==> src/rtl/conv_out_writer_pkg.sv <==
// ============================================================================
//  Module   : conv_out_writer_pkg
//  Purpose  : Shared widths, FSM encodings, index struct and int8 saturation.
//  Revision : 1.0  initial release
// ============================================================================
`default_nettype none

package conv_out_writer_pkg;

    localparam int c_byte_w        = 8;
    localparam int c_acc_w_default = 32;

    localparam logic [1:0] c_st_idle  = 2'd0;
    localparam logic [1:0] c_st_acc   = 2'd1;
    localparam logic [1:0] c_st_write = 2'd2;
    localparam logic [1:0] c_st_done  = 2'd3;

    typedef struct packed {
        logic [c_byte_w-1:0] i;
        logic [c_byte_w-1:0] j;
        logic [c_byte_w-1:0] k;
    } win_idx_t;

    // Clamp to int8; with relu the lower bound becomes 0.
    function automatic logic signed [c_byte_w-1:0] sat8(input logic signed [63:0] v,
                                                        input logic relu);
        if (v > 64'sd127)
            return 8'sd127;
        else if (relu && (v < 64'sd0))
            return 8'sd0;
        else if (v < -64'sd128)
            return -8'sd128;
        else
            return v[c_byte_w-1:0];
    endfunction

endpackage

`default_nettype wire

==> src/rtl/conv_out_writer_if.sv <==
// ============================================================================
//  Module   : conv_out_writer_if
//  Purpose  : Tap handshake and output-memory write bus of the writer.
//  Revision : 1.0  initial release
// ============================================================================
`default_nettype none

interface conv_out_writer_if;

    logic              in_valid;
    logic              in_ready;
    logic [7:0]        in_i;
    logic [7:0]        in_j;
    logic [7:0]        in_k;
    logic [7:0]        in_m;
    logic [7:0]        in_n;
    logic signed [7:0] in_row;
    logic signed [7:0] in_col;
    logic signed [7:0] in_pixel;
    logic signed [7:0] in_weight;
    logic signed [7:0] in_bias;
    logic              wr_en;
    logic [15:0]       wr_addr;
    logic signed [7:0] wr_data;
    logic              done;
    logic              err;

    modport master (
        output in_valid, in_i, in_j, in_k, in_m, in_n,
        output in_row, in_col, in_pixel, in_weight, in_bias,
        input  in_ready, wr_en, wr_addr, wr_data, done, err
    );

    modport slave (
        input  in_valid, in_i, in_j, in_k, in_m, in_n,
        input  in_row, in_col, in_pixel, in_weight, in_bias,
        output in_ready, wr_en, wr_addr, wr_data, done, err
    );

endinterface

`default_nettype wire

==> src/rtl/conv_out_writer_requant.sv <==
// ============================================================================
//  Module   : conv_out_writer_requant
//  Purpose  : Combinational arithmetic right shift, int8 saturation and ReLU.
//  Revision : 1.0  initial release
// ============================================================================
`default_nettype none

module conv_out_writer_requant
    import conv_out_writer_pkg::*;
#(
    parameter int ACC_W     = c_acc_w_default,
    parameter int OUT_SHIFT = 9,
    parameter int RELU      = 1
) (
    input  logic signed [ACC_W-1:0]    acc,
    output logic signed [c_byte_w-1:0] q
);

    logic signed [ACC_W-1:0] w_sh;

    assign w_sh = acc >>> OUT_SHIFT;
    assign q    = sat8(64'(w_sh), RELU != 0);

endmodule

`default_nettype wire

==> src/rtl/conv_out_writer.sv <==
// ============================================================================
//  Module   : conv_out_writer
//  Purpose  : Accumulates one kernel window of taps and writes a requantised
//             int8 result per window into the output feature-map memory.
//  Revision : 1.0  initial release
// ============================================================================
`default_nettype none

module conv_out_writer
    import conv_out_writer_pkg::*;
#(
    parameter int CONV_DIM_KERNEL = 5,
    parameter int CONV_DIM_OUT    = 32,
    parameter int CONV_OUT_CH     = 32,
    parameter int CONV_DIM_IMG    = 32,
    parameter int ACC_W           = c_acc_w_default,
    parameter int BIAS_SHIFT      = 0,
    parameter int OUT_SHIFT       = 9,
    parameter int RELU            = 1
) (
    input  logic              clk,
    input  logic              reset,
    conv_out_writer_if.slave  bus
);

    localparam logic [7:0]              c_kmax   = 8'(CONV_DIM_KERNEL - 1);
    localparam logic [15:0]             c_dim    = 16'(CONV_DIM_OUT);
    localparam logic [15:0]             c_dim_sq = 16'(CONV_DIM_OUT * CONV_DIM_OUT);
    localparam logic signed [15:0]      c_img    = 16'(CONV_DIM_IMG);
    localparam logic signed [ACC_W-1:0] c_round  = ACC_W'(1) <<< (OUT_SHIFT - 1);
    localparam win_idx_t c_last_idx = '{i: 8'(CONV_OUT_CH - 1),
                                        j: 8'(CONV_DIM_OUT - 1),
                                        k: 8'(CONV_DIM_OUT - 1)};

    logic [1:0]              r_state;
    logic signed [ACC_W-1:0] r_acc;
    win_idx_t                r_idx;
    logic [7:0]              r_m;
    logic [7:0]              r_n;
    logic [15:0]             r_wr_addr;
    logic signed [7:0]       r_wr_data;
    logic                    r_err;

    logic                    w_idle;
    logic                    w_accept;
    win_idx_t                w_tap_idx;
    win_idx_t                w_idx;
    logic                    w_pad;
    logic signed [15:0]      w_prod16;
    logic signed [ACC_W-1:0] w_prod;
    logic signed [ACC_W-1:0] w_bias_sh;
    logic signed [ACC_W-1:0] w_acc_next;
    logic [15:0]             w_addr;
    logic signed [7:0]       w_q;
    logic                    w_first;
    logic                    w_last;
    logic [7:0]              w_succ_m;
    logic [7:0]              w_succ_n;
    logic                    w_seq_err;

    assign w_idle    = (r_state == c_st_idle);
    assign w_accept  = bus.in_valid && bus.in_ready;
    assign w_tap_idx = '{i: bus.in_i, j: bus.in_j, k: bus.in_k};
    assign w_idx     = w_idle ? w_tap_idx : r_idx;

    assign w_pad = bus.in_row[7] || bus.in_col[7] ||
                   (16'(bus.in_row) >= c_img) || (16'(bus.in_col) >= c_img);
    assign w_prod16   = 16'(bus.in_pixel) * 16'(bus.in_weight);
    assign w_prod     = w_pad ? '0 : ACC_W'(w_prod16);
    assign w_bias_sh  = ACC_W'(bus.in_bias) <<< BIAS_SHIFT;
    // The first tap of a window seeds the accumulator with bias and rounding.
    assign w_acc_next = (w_idle ? (w_bias_sh + c_round) : r_acc) + w_prod;
    assign w_addr     = 16'(w_idx.i) * c_dim_sq + 16'(w_idx.j) * c_dim + 16'(w_idx.k);

    assign w_first   = (bus.in_m == 8'd0) && (bus.in_n == 8'd0);
    assign w_last    = (bus.in_m == c_kmax) && (bus.in_n == c_kmax);
    assign w_succ_m  = (r_n == c_kmax) ? r_m + 8'd1 : r_m;
    assign w_succ_n  = (r_n == c_kmax) ? 8'd0 : r_n + 8'd1;
    assign w_seq_err = (bus.in_m != w_succ_m) || (bus.in_n != w_succ_n) ||
                       (w_tap_idx != r_idx);

    conv_out_writer_requant #(
        .ACC_W     (ACC_W),
        .OUT_SHIFT (OUT_SHIFT),
        .RELU      (RELU)
    ) u_requant (
        .acc (w_acc_next),
        .q   (w_q)
    );

    always_ff @(posedge clk) begin
        if (reset) begin
            r_state   <= c_st_idle;
            r_acc     <= '0;
            r_idx     <= '0;
            r_m       <= '0;
            r_n       <= '0;
            r_wr_addr <= '0;
            r_wr_data <= '0;
            r_err     <= 1'b0;
        end else begin
            case (r_state)
                c_st_idle: begin
                    if (w_accept) begin
                        if (w_first) begin
                            r_acc <= w_acc_next;
                            r_idx <= w_tap_idx;
                            r_m   <= 8'd0;
                            r_n   <= 8'd0;
                            if (w_last) begin
                                r_wr_addr <= w_addr;
                                r_wr_data <= w_q;
                                r_state   <= c_st_write;
                            end else begin
                                r_state <= c_st_acc;
                            end
                        end else begin
                            r_err <= 1'b1;
                        end
                    end
                end
                c_st_acc: begin
                    if (w_accept) begin
                        r_acc <= w_acc_next;
                        r_m   <= bus.in_m;
                        r_n   <= bus.in_n;
                        if (w_seq_err)
                            r_err <= 1'b1;
                        if (w_last) begin
                            r_wr_addr <= w_addr;
                            r_wr_data <= w_q;
                            r_state   <= c_st_write;
                        end
                    end
                end
                c_st_write: r_state <= (r_idx == c_last_idx) ? c_st_done : c_st_idle;
                c_st_done:  r_state <= c_st_done;
                default:    r_state <= c_st_idle;
            endcase
        end
    end

    assign bus.in_ready = w_idle || (r_state == c_st_acc);
    assign bus.wr_en    = (r_state == c_st_write);
    assign bus.done     = (r_state == c_st_done);
    assign bus.wr_addr  = r_wr_addr;
    assign bus.wr_data  = r_wr_data;
    assign bus.err      = r_err;

endmodule

`default_nettype wire

==> src/flat_wrapper.sv <==
// flat-port wrapper written by rule: the top's interface ports become plain ports
module conv_out_writer_flat import conv_out_writer_pkg::*;
#(
    parameter int CONV_DIM_KERNEL = 5,
    parameter int CONV_DIM_OUT    = 32,
    parameter int CONV_OUT_CH     = 32,
    parameter int CONV_DIM_IMG    = 32,
    parameter int ACC_W           = c_acc_w_default,
    parameter int BIAS_SHIFT      = 0,
    parameter int OUT_SHIFT       = 9,
    parameter int RELU            = 1
)
  (clk, reset, bus_in_valid, bus_in_i, bus_in_j, bus_in_k, bus_in_m, bus_in_n, bus_in_row, bus_in_col, bus_in_pixel, bus_in_weight, bus_in_bias, bus_in_ready, bus_wr_en, bus_wr_addr, bus_wr_data, bus_done, bus_err);
  conv_out_writer_if bus_i ();
  input  logic clk;
  input  logic reset;
  input wire logic [$bits(bus_i.in_valid)-1:0] bus_in_valid;
  input wire logic [$bits(bus_i.in_i)-1:0] bus_in_i;
  input wire logic [$bits(bus_i.in_j)-1:0] bus_in_j;
  input wire logic [$bits(bus_i.in_k)-1:0] bus_in_k;
  input wire logic [$bits(bus_i.in_m)-1:0] bus_in_m;
  input wire logic [$bits(bus_i.in_n)-1:0] bus_in_n;
  input wire logic [$bits(bus_i.in_row)-1:0] bus_in_row;
  input wire logic [$bits(bus_i.in_col)-1:0] bus_in_col;
  input wire logic [$bits(bus_i.in_pixel)-1:0] bus_in_pixel;
  input wire logic [$bits(bus_i.in_weight)-1:0] bus_in_weight;
  input wire logic [$bits(bus_i.in_bias)-1:0] bus_in_bias;
  output wire logic [$bits(bus_i.in_ready)-1:0] bus_in_ready;
  output wire logic [$bits(bus_i.wr_en)-1:0] bus_wr_en;
  output wire logic [$bits(bus_i.wr_addr)-1:0] bus_wr_addr;
  output wire logic [$bits(bus_i.wr_data)-1:0] bus_wr_data;
  output wire logic [$bits(bus_i.done)-1:0] bus_done;
  output wire logic [$bits(bus_i.err)-1:0] bus_err;
  assign bus_i.in_valid = bus_in_valid;
  assign bus_i.in_i = bus_in_i;
  assign bus_i.in_j = bus_in_j;
  assign bus_i.in_k = bus_in_k;
  assign bus_i.in_m = bus_in_m;
  assign bus_i.in_n = bus_in_n;
  assign bus_i.in_row = bus_in_row;
  assign bus_i.in_col = bus_in_col;
  assign bus_i.in_pixel = bus_in_pixel;
  assign bus_i.in_weight = bus_in_weight;
  assign bus_i.in_bias = bus_in_bias;
  assign bus_in_ready = bus_i.in_ready;
  assign bus_wr_en = bus_i.wr_en;
  assign bus_wr_addr = bus_i.wr_addr;
  assign bus_wr_data = bus_i.wr_data;
  assign bus_done = bus_i.done;
  assign bus_err = bus_i.err;
  conv_out_writer #(.CONV_DIM_KERNEL(CONV_DIM_KERNEL), .CONV_DIM_OUT(CONV_DIM_OUT), .CONV_OUT_CH(CONV_OUT_CH), .CONV_DIM_IMG(CONV_DIM_IMG), .ACC_W(ACC_W), .BIAS_SHIFT(BIAS_SHIFT), .OUT_SHIFT(OUT_SHIFT), .RELU(RELU)) u_core (.clk(clk), .reset(reset), .bus(bus_i));
endmodule
==> config.mk <==
export PLATFORM = ihp-sg13g2
export DESIGN_NAME = conv_out_writer_flat
export DESIGN_NICKNAME = d
export VERILOG_FILES = /design/src/rtl/conv_out_writer_pkg.sv /design/src/rtl/conv_out_writer_if.sv /design/src/rtl/conv_out_writer_requant.sv /design/src/rtl/conv_out_writer.sv /design/src/flat_wrapper.sv
export SDC_FILE = /design/constraint.sdc
export NUM_CORES = 1
export LEC_CHECK = 0
export ABC_CLOCK_PERIOD_IN_PS = 6210
export BUFFER_PORTS_ARGS = -buffer_cell sg13g2_buf_2
export CAP_MARGIN = 20
export CORE_ASPECT_RATIO = 1.2
export CORE_MARGIN = 20
export CORE_UTILIZATION = 60
export CTS_CLUSTER_DIAMETER = 100
export DETAILED_ROUTE_END_ITERATION = 12
export PLACE_DENSITY = 0.77
export SETUP_SLACK_MARGIN = 0.3
export SLEW_MARGIN = 20
export SYNTH_ARGS = -nofsm -noshare
export SYNTH_HDL_FRONTEND = slang
export SYNTH_SLANG_ARGS = --single-unit
==> constraint.sdc <==
create_clock -name clk -period 6.21 [get_ports clk]
set_input_delay 1.242 -clock clk [delete_from_list [all_inputs] [get_ports clk]]
set_output_delay 1.242 -clock clk [all_outputs]
set_load 0.005 [all_outputs]
==> impl_results.md, run 1 <==
- Run status: complete, but fails checks
- Violations in the final reports: fanout limit
- Vias in the first global route: between 10000 and 15000
- Pin count of the biggest net entering global routing: 17
- Wire length of the first global-routing pass: between 70 and 80 mm
- Post-synth design cell area: roughly 23000 um^2
- Data required time of the critical path: 6.39 ns
- FF-to-FF setup slack: ~1.9 ns
- Max Fclk: roughly 180 MHz
- #FFs+latches synth: between 90 and 100
- Hold WC Path Type: flop to flop
- Largest fanout of any net on the critical path: 8
- Ranking of synthesized cells by area: dfrbpq_1, xnor2_1, nand2_1
- Sum of negative setup slack: 0 ns
- Worst-case hold path end point: u_core.r_acc[6]$_SDFFE_PP0P_
- Initial detailed-routing violation count: ~1100
- Highest cell delay on the worst timing path: about 0.34 ns
- Clock Tree Buf Depth: 2
- Height of the die: 255.0 um
- Endpoint type of the worst setup path: flop
- Utilization after layout: approximately 64%
- Leakage power total: 0.9569 uW
- Slowest cell on the critical path: or4_1
- Register area share after synthesis: between 20% and 30%
- CTS Buf Count: 17
- Mapped Avg Cell Area: roughly 12 um^2
- Endpoints failing setup: 0
- Num Clock Sinks: 98
- Placed Cells incl. Taps: 2033
- Clock H-tree levels: 4
- Endpoint of the worst-slack reg-to-reg timing path: u_core.bus.wr_data[0]$_SDFFE_PP0P_
- Total vias in the final route: 13210
- Pins over their fanout limit: 1
- DRC violation count after routing: 0
- GP Congestion: roughly 0.51
- Worst r2r src: u_core.r_state[1]$_SDFFE_PP0P_
- Dpl ws: around 0.38 ns
- Port Buffer Count: between 90 and 100
- Max-cap violation count: 0
- Total of warnings raised by yosys: 1
- Initial Utilization: 61.01%
- Total power per unit cell area: between 80 and 90 nW/um^2
- Total buffers and inverters traversed by the critical path: 5
- Overall die width: ~220 um
- Start point of the worst hold path: u_core.r_acc[6]$_SDFFE_PP0P_
- Family with the most delay on the worst path: compound AO/OA/AOI/OAI gates
- Wire length after detailed routing: ~47 mm
- Nets@finish: 2143
- Number of pins exceeding their max-slew limit in the final report: 0
- Post-CTS Hold Buffers: 0
- Routed length per placed instance: around 23 um
- Min setup slack post-route: ~0.68 ns
- Total global-route track usage: ~11%
- Critical path start-end classification: input pin to flop
- Count of cell types in the netlist: 42
- Cell accounting for the most synthesized area: dfrbpq_1
- Worst endpoint data arrival time: between 5 and 6 ns
- Clock slew at the register clock pins of the worst setup and hold paths: around 0.03 ns
- GRT Residual Overflow: 0
- Count of cell instances traversed by the critical path: 28
- Final Skew: 0.01213 ns
- Core area: 37900 um^2
- Number of cells traversed by the worst register-to-register path: 24
- Most used standard cells in the synthesized netlist: nand2_1, buf_1, a21oi_1
- Initial DRT Pass Iterations: 7
- Most repeated cell in the gate-level netlist after synthesis: nand2_1
- Area enclosed by the die boundary: 55900 um^2
- Final Critical Period: 5.530 ns
- Count of fill cells added during filler insertion: about 2100
- Largest vdd supply drop: about 3.5 mV
- Area grow syn2layout: 4.418%
- Fraction of synthesized cell area taken by the top area cell type: roughly 21%
- # rows: 56
- Count of non-filler cells in the finished layout: 2072
- Tap Count: 0
- Later-pin clock latency in the skew report: around 0.30 ns
- Antenna violation net count after detailed routing: 0
- Antenna violations before repair: 0
- Dpl hpwl: roughly 38 mm
- Number of stages on the worst hold path: 2
- RSZ-0062 raised after global routing: false
- Most used DFF post-synth: dfrbpq_1
- Clock tree from TritonCTS: built
- Transition time of the tightest slew-check pin: between 0.4 and 0.5 ns
- Cell count after synthesis: slightly below 2000
- Via/cell ratio: 6.377
- # diodes: 0
- Share of post-route cells with drive strength above 1: ~7.0%
- Number of endpoints with negative hold slack in the final report: 0
- Final worst path period share: between 80% and 90%
- Cell at the root of the clock tree: buf_8
- Sort of element at the start of the critical path: input pin
- I/O Pins: 111
- Slew margin rel.: 83.84%
[worst min-delay path: cells and delay by family (launching register included)]
kind,cells,cell delay [ns]
flip-flops,1,0.18
AND/OR/NAND/NOR,1,0.04
AO/OA/AOI/OAI,1,0.05
[power breakdown]
group          internal [uW]  switching [uW]
registers                854           0.223
logic                    262             362
clock network            392             207
total                   1510             569
[registers in the layout, indices dropped and copies added (netlist names)]
register,flops
u_core.bus.wr_addr,16
u_core.r_m,8
u_core.r_idx,24
u_core.bus.err,1
u_core.r_n,8
u_core.bus.wr_data,7
u_core.r_acc,32
u_core.r_state,2
[area by class of cell]
| cell class | instances | area, um^2 | share of cell area [%] |
|---|---|---|---|
| inverter | 53 | 292.1 | 1.210 |
| clock inverter | 14 | 76.20 | 0.3156 |
| tie | 99 | 718.5 | 2.976 |
| timing repair buffer | 243 | 1949 | 8.072 |
| sequential | 98 | 4801 | 19.89 |
| clock buffer | 17 | 749.3 | 3.104 |
| multi-input combinational | 1548 | 15560 | 64.44 |
[per-layer routing]
metal   global-route usage, %  vias up  wire (um)
Metal5                      0        -         11
Metal4                 0.5823        4       3376
Metal3                  15.57      518      18920
Metal2                  29.74     5922      24900
Metal1                      -     6769          -
[worst max-delay path by stage]
stage                                         endpoint             start  slack (ns)
finish              u_core.bus.wr_data[0]$_SDFFE_PP0P_  bus_in_weight[7]        0.68
global route        u_core.bus.wr_data[5]$_SDFFE_PP0P_  bus_in_weight[7]        0.31
floorplan           u_core.bus.wr_data[0]$_SDFFE_PP0P_   bus_in_pixel[0]        1.13
detailed placement  u_core.bus.wr_data[3]$_SDFFE_PP0P_   bus_in_pixel[3]        0.38
global placement    u_core.bus.wr_data[0]$_SDFFE_PP0P_  bus_in_weight[7]        0.46
CTS                 u_core.bus.wr_data[3]$_SDFFE_PP0P_   bus_in_pixel[3]        0.71
[stage by stage]
step	total power [uW]	cell area (um^2)	hold slack, ns
6_report	2079	24140	0.2957
5_1_grt	2181	24140	0.3063
4_1_cts	2070	24080	0.2949
3_5_place_dp	1470	23250	0.2866
3_3_place_gp	1454	23250	0.2835
2_1_floorplan	1400	23820	0.2729
[cells in the final DEF, fill, tap and decap left out, types with 3 or more instances in the layout]
cell type / Yosys / routed
nand3b_1: 10 / 10
xnor2_1: 133 / 133
mux2_2: 4 / 4
buf_1: 200 / 141
mux2_1: 42 / 42
and2_1: 60 / 60
a21oi_1: 197 / 197
nand2b_1: 48 / 48
nor2b_2: 3 / 4
or4_1: 7 / 7
nand3_1: 70 / 70
and4_1: 11 / 11
o21ai_1: 141 / 141
nor2b_1: 33 / 32
inv_1: 51 / 65
or2_1: 25 / 25
a22oi_1: 39 / 39
nor4_1: 25 / 25
nor3_1: 43 / 43
dfrbpq_1: 98 / 98
xor2_1: 62 / 62
buf_16: 1 / 16
a21o_1: 25 / 25
buf_2: 22 / 102
a221oi_1: 38 / 38
nor2_1: 182 / 182
or3_1: 12 / 12
a21oi_2: 3 / 3
tiehi: 1 / 98
nand2_1: 259 / 259
and3_1: 11 / 11
nor4_2: 3 / 3
nand2_2: 4 / 4
nand4_1: 52 / 52
[kinds of logic (layout without fill, tap and decap cells)]
kind of cell    after synthesis  count (layout)  share of synthesized area, %
flops                        98              98                         20.77
compound gates              443             443                         19.04
simple gates                864             864                         32.34
buf+inv                     318             327                         11.91
mux                          46              46                         3.641
xor+xnor                    195             195                         12.24
other cells                   2              99                       0.06278
[what timing repair did]
item / 4_1_cts / 5_1_grt
endpoints found under the setup margin: 0 / 7
gates resized for setup: 0 / 2
setup buffers: 0 / 8
No activity file was read; power rests on OpenSTA's default activity.
==> run 2: changes to the inputs <==
--- a/config.mk
+++ b/config.mk
@@ -8,14 +8,14 @@
 export ABC_CLOCK_PERIOD_IN_PS = 6210
 export BUFFER_PORTS_ARGS = -buffer_cell sg13g2_buf_2
 export CAP_MARGIN = 20
-export CORE_ASPECT_RATIO = 1.2
 export CORE_MARGIN = 20
 export CORE_UTILIZATION = 60
 export CTS_CLUSTER_DIAMETER = 100
 export DETAILED_ROUTE_END_ITERATION = 12
 export PLACE_DENSITY = 0.77
+export REMOVE_ABC_BUFFERS = 1
 export SETUP_SLACK_MARGIN = 0.3
-export SLEW_MARGIN = 20
+export SLEW_MARGIN = 10
 export SYNTH_ARGS = -nofsm -noshare
 export SYNTH_HDL_FRONTEND = slang
 export SYNTH_SLANG_ARGS = --single-unit
==> run 2 against run 1 <==
  * The flow still finishes with violations (fanout limit)
  * Clock power about the same
  * Sequential cell count unchanged
  * Clock skew hardly changed
  * Global-route usage rose by 0.14 points
  * Via count up 0.27%
  * Wire length grew 1.3%
  * Critical path type unchanged
  * Critical endpoint unchanged
  * Highest routed layer unchanged
==> impl_results.md, run 2 (synthesized netlist as in run 1, its figures left out) <==
- Max-cap violation count: 0
- Non-Filler Cell Area, Final: roughly 24000 um^2
- I/O Pins: around 110
- Data required time of the critical path: between 6 and 7 ns
- Worst r2r src: u_core.r_state[1]$_SDFFE_PP0P_
- Largest fanout of any net on the critical path: 8
- Total vias in the final route: between 10000 and 15000
- Num Clock Sinks: just under 100
- CTS Buf Count: 17
- Count of non-filler cells in the finished layout: about 2100
- Leakage power total: about 0.95 uW
- Sort of element at the start of the critical path: input pin
- Clock H-tree levels: 4
- Initial DRT Pass Iterations: 5
- Placed Cells incl. Taps: 2039
- Number of stages on the worst hold path: 2
- Vias in the first global route: 12400
- Sum of negative setup slack: 0 ns
- Overall die width: ~240 um
- GRT Residual Overflow: 0
- Pin count of the biggest net entering global routing: 17
- Transition time of the tightest slew-check pin: around 0.40 ns
- Final Critical Period: 5.575 ns
- Dpl ws: ~0.20 ns
- Final Skew: 0.01224 ns
- Port Buffer Count: 99
- Via/cell ratio: ~6.4
- Capture point of the worst path: u_core.bus.wr_data[0]$_SDFFE_PP0P_
- Dpl hpwl: around 39 mm
- Endpoint type of the worst setup path: flop
- Slew margin rel.: a little over four fifths
- Core area: between 30000 and 40000 um^2
- Largest vdd supply drop: approximately 3 mV
- Clock slew at the register clock pins of the worst setup and hold paths: 0.03 ns
- Max Fclk: 179.4 MHz
- Clock Tree Buf Depth: 2
- Initial detailed-routing violation count: a little under 900
- RSZ-0062 raised after global routing: false
- Highest-count cells in the layout ignoring fill and taps: nand2_1, a21oi_1, nor2_1
- Clock tree from TritonCTS: built
- Total power per unit cell area: 85.90 nW/um^2
- Number of endpoints with negative hold slack in the final report: 0
- Endpoint of the worst-slack reg-to-reg timing path: u_core.bus.wr_data[0]$_SDFFE_PP0P_
- Nets@finish: approximately 2200
- Antenna violation net count after detailed routing: 0
- Endpoints failing setup: 0
- DRC violation count after routing: 0
- Later-pin clock latency in the skew report: about 0.30 ns
- Total global-route track usage: about 11%
- Post-CTS Hold Buffers: 0
- Critical Path Start: bus_in_pixel[3]
- Number of cells traversed by the worst register-to-register path: 25
- Cell at the root of the clock tree: buf_8
- Share of post-route cells with drive strength above 1: ~7.0%
- FF-to-FF setup slack: 1.80 ns
- # rows: approximately 50
- Wire length after detailed routing: roughly 48 mm
- Worst endpoint data arrival time: roughly 5.8 ns
- Min setup slack post-route: around 0.64 ns
- Violations in the final reports: fanout limit
- Final worst path period share: between 80 and 90%
- Tap Count: 0
- Number of pins exceeding their max-slew limit in the final report: 0
- Post-placement cell area: roughly 23000 um^2
- Biggest register: u_core.r_acc
- Count of fill cells added during filler insertion: slightly above 2000
- Pins over their fanout limit: 1
- Most common cell after layout, fill and taps aside: nand2_1
- # diodes: 0
- Area enclosed by the die boundary: around 56000 um^2
- Initial Utilization: 61.24%
- Hold WC Path Type: flop to flop
- Routed length per placed instance: 23.01 um
- Wire length of the first global-routing pass: 76.57 mm
- Area grow syn2layout: 4.662%
- Power after layout: ~2100 uW
- Height of the die: 236.3 um
- Critical path start-end classification: input pin to flop
- Run status: complete, but fails checks
- GP Congestion: 0.4793
- Max FFs per register: 32
- Antenna violations before repair: 0
==> run 2: cell count changes in the layout (fill, tap and decap cells not counted), sizes merged <==
cell / before / now
buf: 260 / 267
==> run 2: worst max-delay path: stages <==
cell	delay, ns
buf_2	0.12
buf_1	0.18
nand2_1	0.11
xnor2_1	0.13
xnor2_1	0.13
xnor2_1	0.27
o21ai_1	0.17
a221oi_1	0.21
xor2_1	0.20
nand2_1	0.10
a221oi_1	0.27
nand2b_2	0.19
nand3_1	0.10
a21oi_1	0.11
xnor2_1	0.15
nand4_1	0.22
a21o_1	0.18
a221oi_1	0.15
buf_1	0.21
buf_1	0.17
nor3_1	0.09
o21ai_1	0.12
o21ai_1	0.10
or4_1	0.24
or4_1	0.34
nor4_2	0.17
o21ai_1	0.08
==> run 2: power by group <==
part           total (uW)  switching [uW]  internal, uW
registers             855           0.153           854
clock network         601             208           393
logic                 623             367           256
total                2080             575          1500
==> run 2: final cells by class <==
class | count | area (um^2) | share of cell area [%]
multi-input combinational | 1548 | 15560 | 64.29
inverter | 53 | 292.1 | 1.207
sequential | 98 | 4801 | 19.84
clock buffer | 17 | 749.3 | 3.097
clock inverter | 14 | 76.20 | 0.3149
timing repair buffer | 250 | 2005 | 8.285
tie | 99 | 718.5 | 2.969
==> run 2: through the flow <==
stage | hold WS [ns] | util [%]
2_1_floorplan | 0.2661 | -
3_3_place_gp | 0.2877 | 61.71
3_5_place_dp | 0.2925 | 61.71
4_1_cts | 0.3026 | 63.89
5_1_grt | 0.3126 | 64.10
6_report | 0.3010 | 64.10
==> run 2: how the worst min path moves through the flow <==
stage                                       startpoint                            endpoint  slack [ns]
floorplan                 u_core.r_acc[6]$_SDFFE_PP0P_        u_core.r_acc[6]$_SDFFE_PP0P_        0.27
global placement          u_core.r_acc[4]$_SDFFE_PP0P_        u_core.r_acc[4]$_SDFFE_PP0P_        0.29
detailed placement  u_core.bus.wr_data[0]$_SDFFE_PP0P_  u_core.bus.wr_data[0]$_SDFFE_PP0P_        0.29
CTS                 u_core.bus.wr_data[0]$_SDFFE_PP0P_  u_core.bus.wr_data[0]$_SDFFE_PP0P_        0.30
global route        u_core.bus.wr_addr[5]$_SDFFE_PP0P_  u_core.bus.wr_addr[5]$_SDFFE_PP0P_        0.31
finish              u_core.bus.wr_data[6]$_SDFFE_PP0P_  u_core.bus.wr_data[6]$_SDFFE_PP0P_        0.30
==> run 2: repair_timing <==
action,4_1_cts,5_1_grt
setup buffers,0,9
gates resized for setup,0,1
setup endpoints to repair,0,9
==> run 2: layer usage <==
metal	global-route usage, %	routed length [um]	vias to the layer above
Metal5	0	15	-
Metal4	0.03145	2420	2
Metal3	16.87	20030	498
Metal2	29.23	25380	5974
Metal1	-	-	6775
==> run 3: changes to the inputs <==
--- a/config.mk
+++ b/config.mk
@@ -13,6 +13,7 @@
 export CTS_CLUSTER_DIAMETER = 100
 export DETAILED_ROUTE_END_ITERATION = 12
 export PLACE_DENSITY = 0.77
+export RECOVER_POWER = 100
 export REMOVE_ABC_BUFFERS = 1
 export SETUP_SLACK_MARGIN = 0.3
 export SLEW_MARGIN = 10
==> run 3 against run 2 <==
  * The flow still finishes with violations (fanout limit)
  * Combinational power is essentially flat
  * Sequential power is essentially flat
  * First-iteration DRC count grew 8.2%
  * Sequential cell count is the same
  * Global-route usage is the same
  * Clock power is essentially flat
  * Total power shrank 0.15%
==> impl_results.md, run 3 (synthesized netlist as in run 1, its figures left out) <==
- Number of stages on the worst hold path: 2
- Overall die width: between 200 and 250 um
- Port Buffer Count: between 90 and 100
- Cell at the root of the clock tree: buf_8
- Routed length per placed instance: around 23 um
- Dpl hpwl: 38.76 mm
- Final Skew: ~0.013 ns
- Highest routed metal layer: Metal5
- Final hold slack: about 0.3 ns
- Initial Utilization: 61.24%
- Pins over their fanout limit: 1
- Total global-route track usage: between 10% and 20%
- Total vias in the final route: about 13000
- Max-cap violation count: 0
- Post-CTS Hold Buffers: 0
- Core area: 37750 um^2
- Start point of the worst hold path: u_core.bus.wr_data[0]$_SDFFE_PP0P_
- # diodes: 0
- Later-pin clock latency in the skew report: 0.30 ns
- Endpoint of the worst-slack reg-to-reg timing path: u_core.bus.wr_data[0]$_SDFFE_PP0P_
- Largest fanout of any net on the critical path: 8
- DRC violation count after routing: 0
- Worst r2r src: u_core.r_state[1]$_SDFFE_PP0P_
- # rows: a little over 50
- Final Critical Period: between 5 and 6 ns
- Highest-count cells in the layout ignoring fill and taps: nand2_1, a21oi_1, nor2_1
- Worst-case hold path end point: u_core.bus.wr_data[0]$_SDFFE_PP0P_
- Clock Tree Buf Depth: 2
- CTS Buf Count: 17
- Data required time of the critical path: roughly 6.4 ns
- Vias in the first global route: 12400
- GP Congestion: about 0.48
- Number of cells traversed by the worst register-to-register path: 25
- Utilization after layout: a little under two thirds
- Violations in the final reports: fanout limit
- Detailed-routing wirelength on Metal2: roughly 25 mm
- Wire length on Metal3: about 20 mm
- Num Clock Sinks: ~100
- Max Fclk: 178.6 MHz
- Endpoint type of the worst setup path: flop
- Sort of element at the start of the critical path: input pin
- Initial detailed-routing violation count: 950
- Slowest cell on the critical path: or4_1
- Tap Count: 0
- Clock H-tree levels: 4
- Family with the most delay on the worst path: simple AND/OR/NAND/NOR gates
- Via/cell ratio: ~6.4
- Pin count of the biggest net entering global routing: 17
- Hold WC Path Type: flop to flop
- Antenna violation net count after detailed routing: 0
- Clock slew at the register clock pins of the worst setup and hold paths: around 0.03 ns
- Leakage power total: about 0.95 uW
- Non-Filler Cell Area, Final: approximately 24000 um^2
- Highest cell delay on the worst timing path: approximately 0.34 ns
- Count of fill cells added during filler insertion: roughly 2100
- Wire length of the first global-routing pass: between 70 and 80 mm
- Clock tree from TritonCTS: built
- FF-to-FF setup slack: ~1.8 ns
- I/O Pins: roughly 110
- Number of endpoints with negative hold slack in the final report: 0
- Worst endpoint data arrival time: 5.78 ns
- Endpoints failing setup: 0
- Detailed-routed wire length on Metal4: between 2 and 2.5 mm
- GRT Residual Overflow: 0
- Post-placement cell area: about 23000 um^2
- RSZ-0062 raised after global routing: false
- Slew margin rel.: a little over four fifths
- Critical path start-end classification: input pin to flop
- Nets@finish: 2150
- Wire length after detailed routing: ~48 mm
- Max FFs per register: 32
- Antenna violations before repair: 0
- Sum of negative setup slack: 0 ns
- Total buffers and inverters traversed by the critical path: 4
- Final worst path period share: 90.17%
- Height of the die: around 240 um
- Area enclosed by the die boundary: approximately 56000 um^2
- Initial DRT Pass Iterations: 5
- Largest vdd supply drop: 2.959 mV
- Total power per unit cell area: between 80 and 90 nW/um^2
- Share of post-route cells with drive strength above 1: approximately 5.2%
- Area grow syn2layout: 4.332%
- Biggest register: u_core.r_acc
- Run status: complete, but fails checks
- Number of pins exceeding their max-slew limit in the final report: 0
- Transition time of the tightest slew-check pin: between 0.4 and 0.5 ns
- Most common cell after layout, fill and taps aside: nand2_1
run 3: what timing repair did:
item	4_1_cts	5_1_grt
endpoints found under the setup margin	0	9
resized for setup	0	1
setup buffers	0	9
run 3: metrics by stage:
| step | setup WS [ns] | cells | power [uW] |
|---|---|---|---|
| 6_report | 0.6102 | 2079 | 2076 |
| 3_3_place_gp | 0.3287 | 2039 | 1455 |
| 2_1_floorplan | 0.8752 | 1798 | 1330 |
| 4_1_cts | 0.5164 | 2070 | 2079 |
| 5_1_grt | 0.1801 | 2079 | 2173 |
| 3_5_place_dp | 0.1984 | 2039 | 1473 |
run 3: worst max path at each step:
stage / start / end / slack (ns) / cells past startpoint
floorplan: bus_in_pixel[0] / u_core.bus.wr_data[0]$_SDFFE_PP0P_ / 0.88 / 23
global placement: bus_in_weight[7] / u_core.bus.wr_data[0]$_SDFFE_PP0P_ / 0.33 / 28
detailed placement: bus_in_weight[7] / u_core.bus.wr_data[0]$_SDFFE_PP0P_ / 0.20 / 28
CTS: bus_in_weight[7] / u_core.bus.wr_data[0]$_SDFFE_PP0P_ / 0.52 / 28
global route: bus_in_weight[3] / u_core.bus.wr_data[0]$_SDFFE_PP0P_ / 0.18 / 27
finish: bus_in_weight[3] / u_core.bus.wr_data[0]$_SDFFE_PP0P_ / 0.61 / 27
run 3: where the power goes:
group	internal [uW]	switching, uW
clock network	393	207
registers	854	0.150
logic	255	365
total	1500	573
run 3: worst register-to-register path, delay by kind of cell (launching register included):
kind                   cells  stage delay, ns
multiplexers               1            0.21
flip-flops                 1            0.24
AO/OA/AOI/OAI             14            1.88
buffers and inverters      2            0.37
AND/OR/NAND/NOR            8            1.55
run 3: layout make-up:
type,count,area (um^2),share of cell area [%]
tie cells,99,718.5,2.979
multi-input cells,1548,15540,64.42
repair buffers,250,1947,8.071
clock inverters,14,76.20,0.3159
clock buffers,17,749.3,3.106
inverters,53,292.1,1.211
flip-flops and latches,98,4801,19.90
run 3: per-layer routing:
metal   vias up  GRT usage (%)
Metal1     6772              -
Metal2     5976          29.23
Metal3      486          16.87
Metal4        4        0.03145
Metal5        -              0
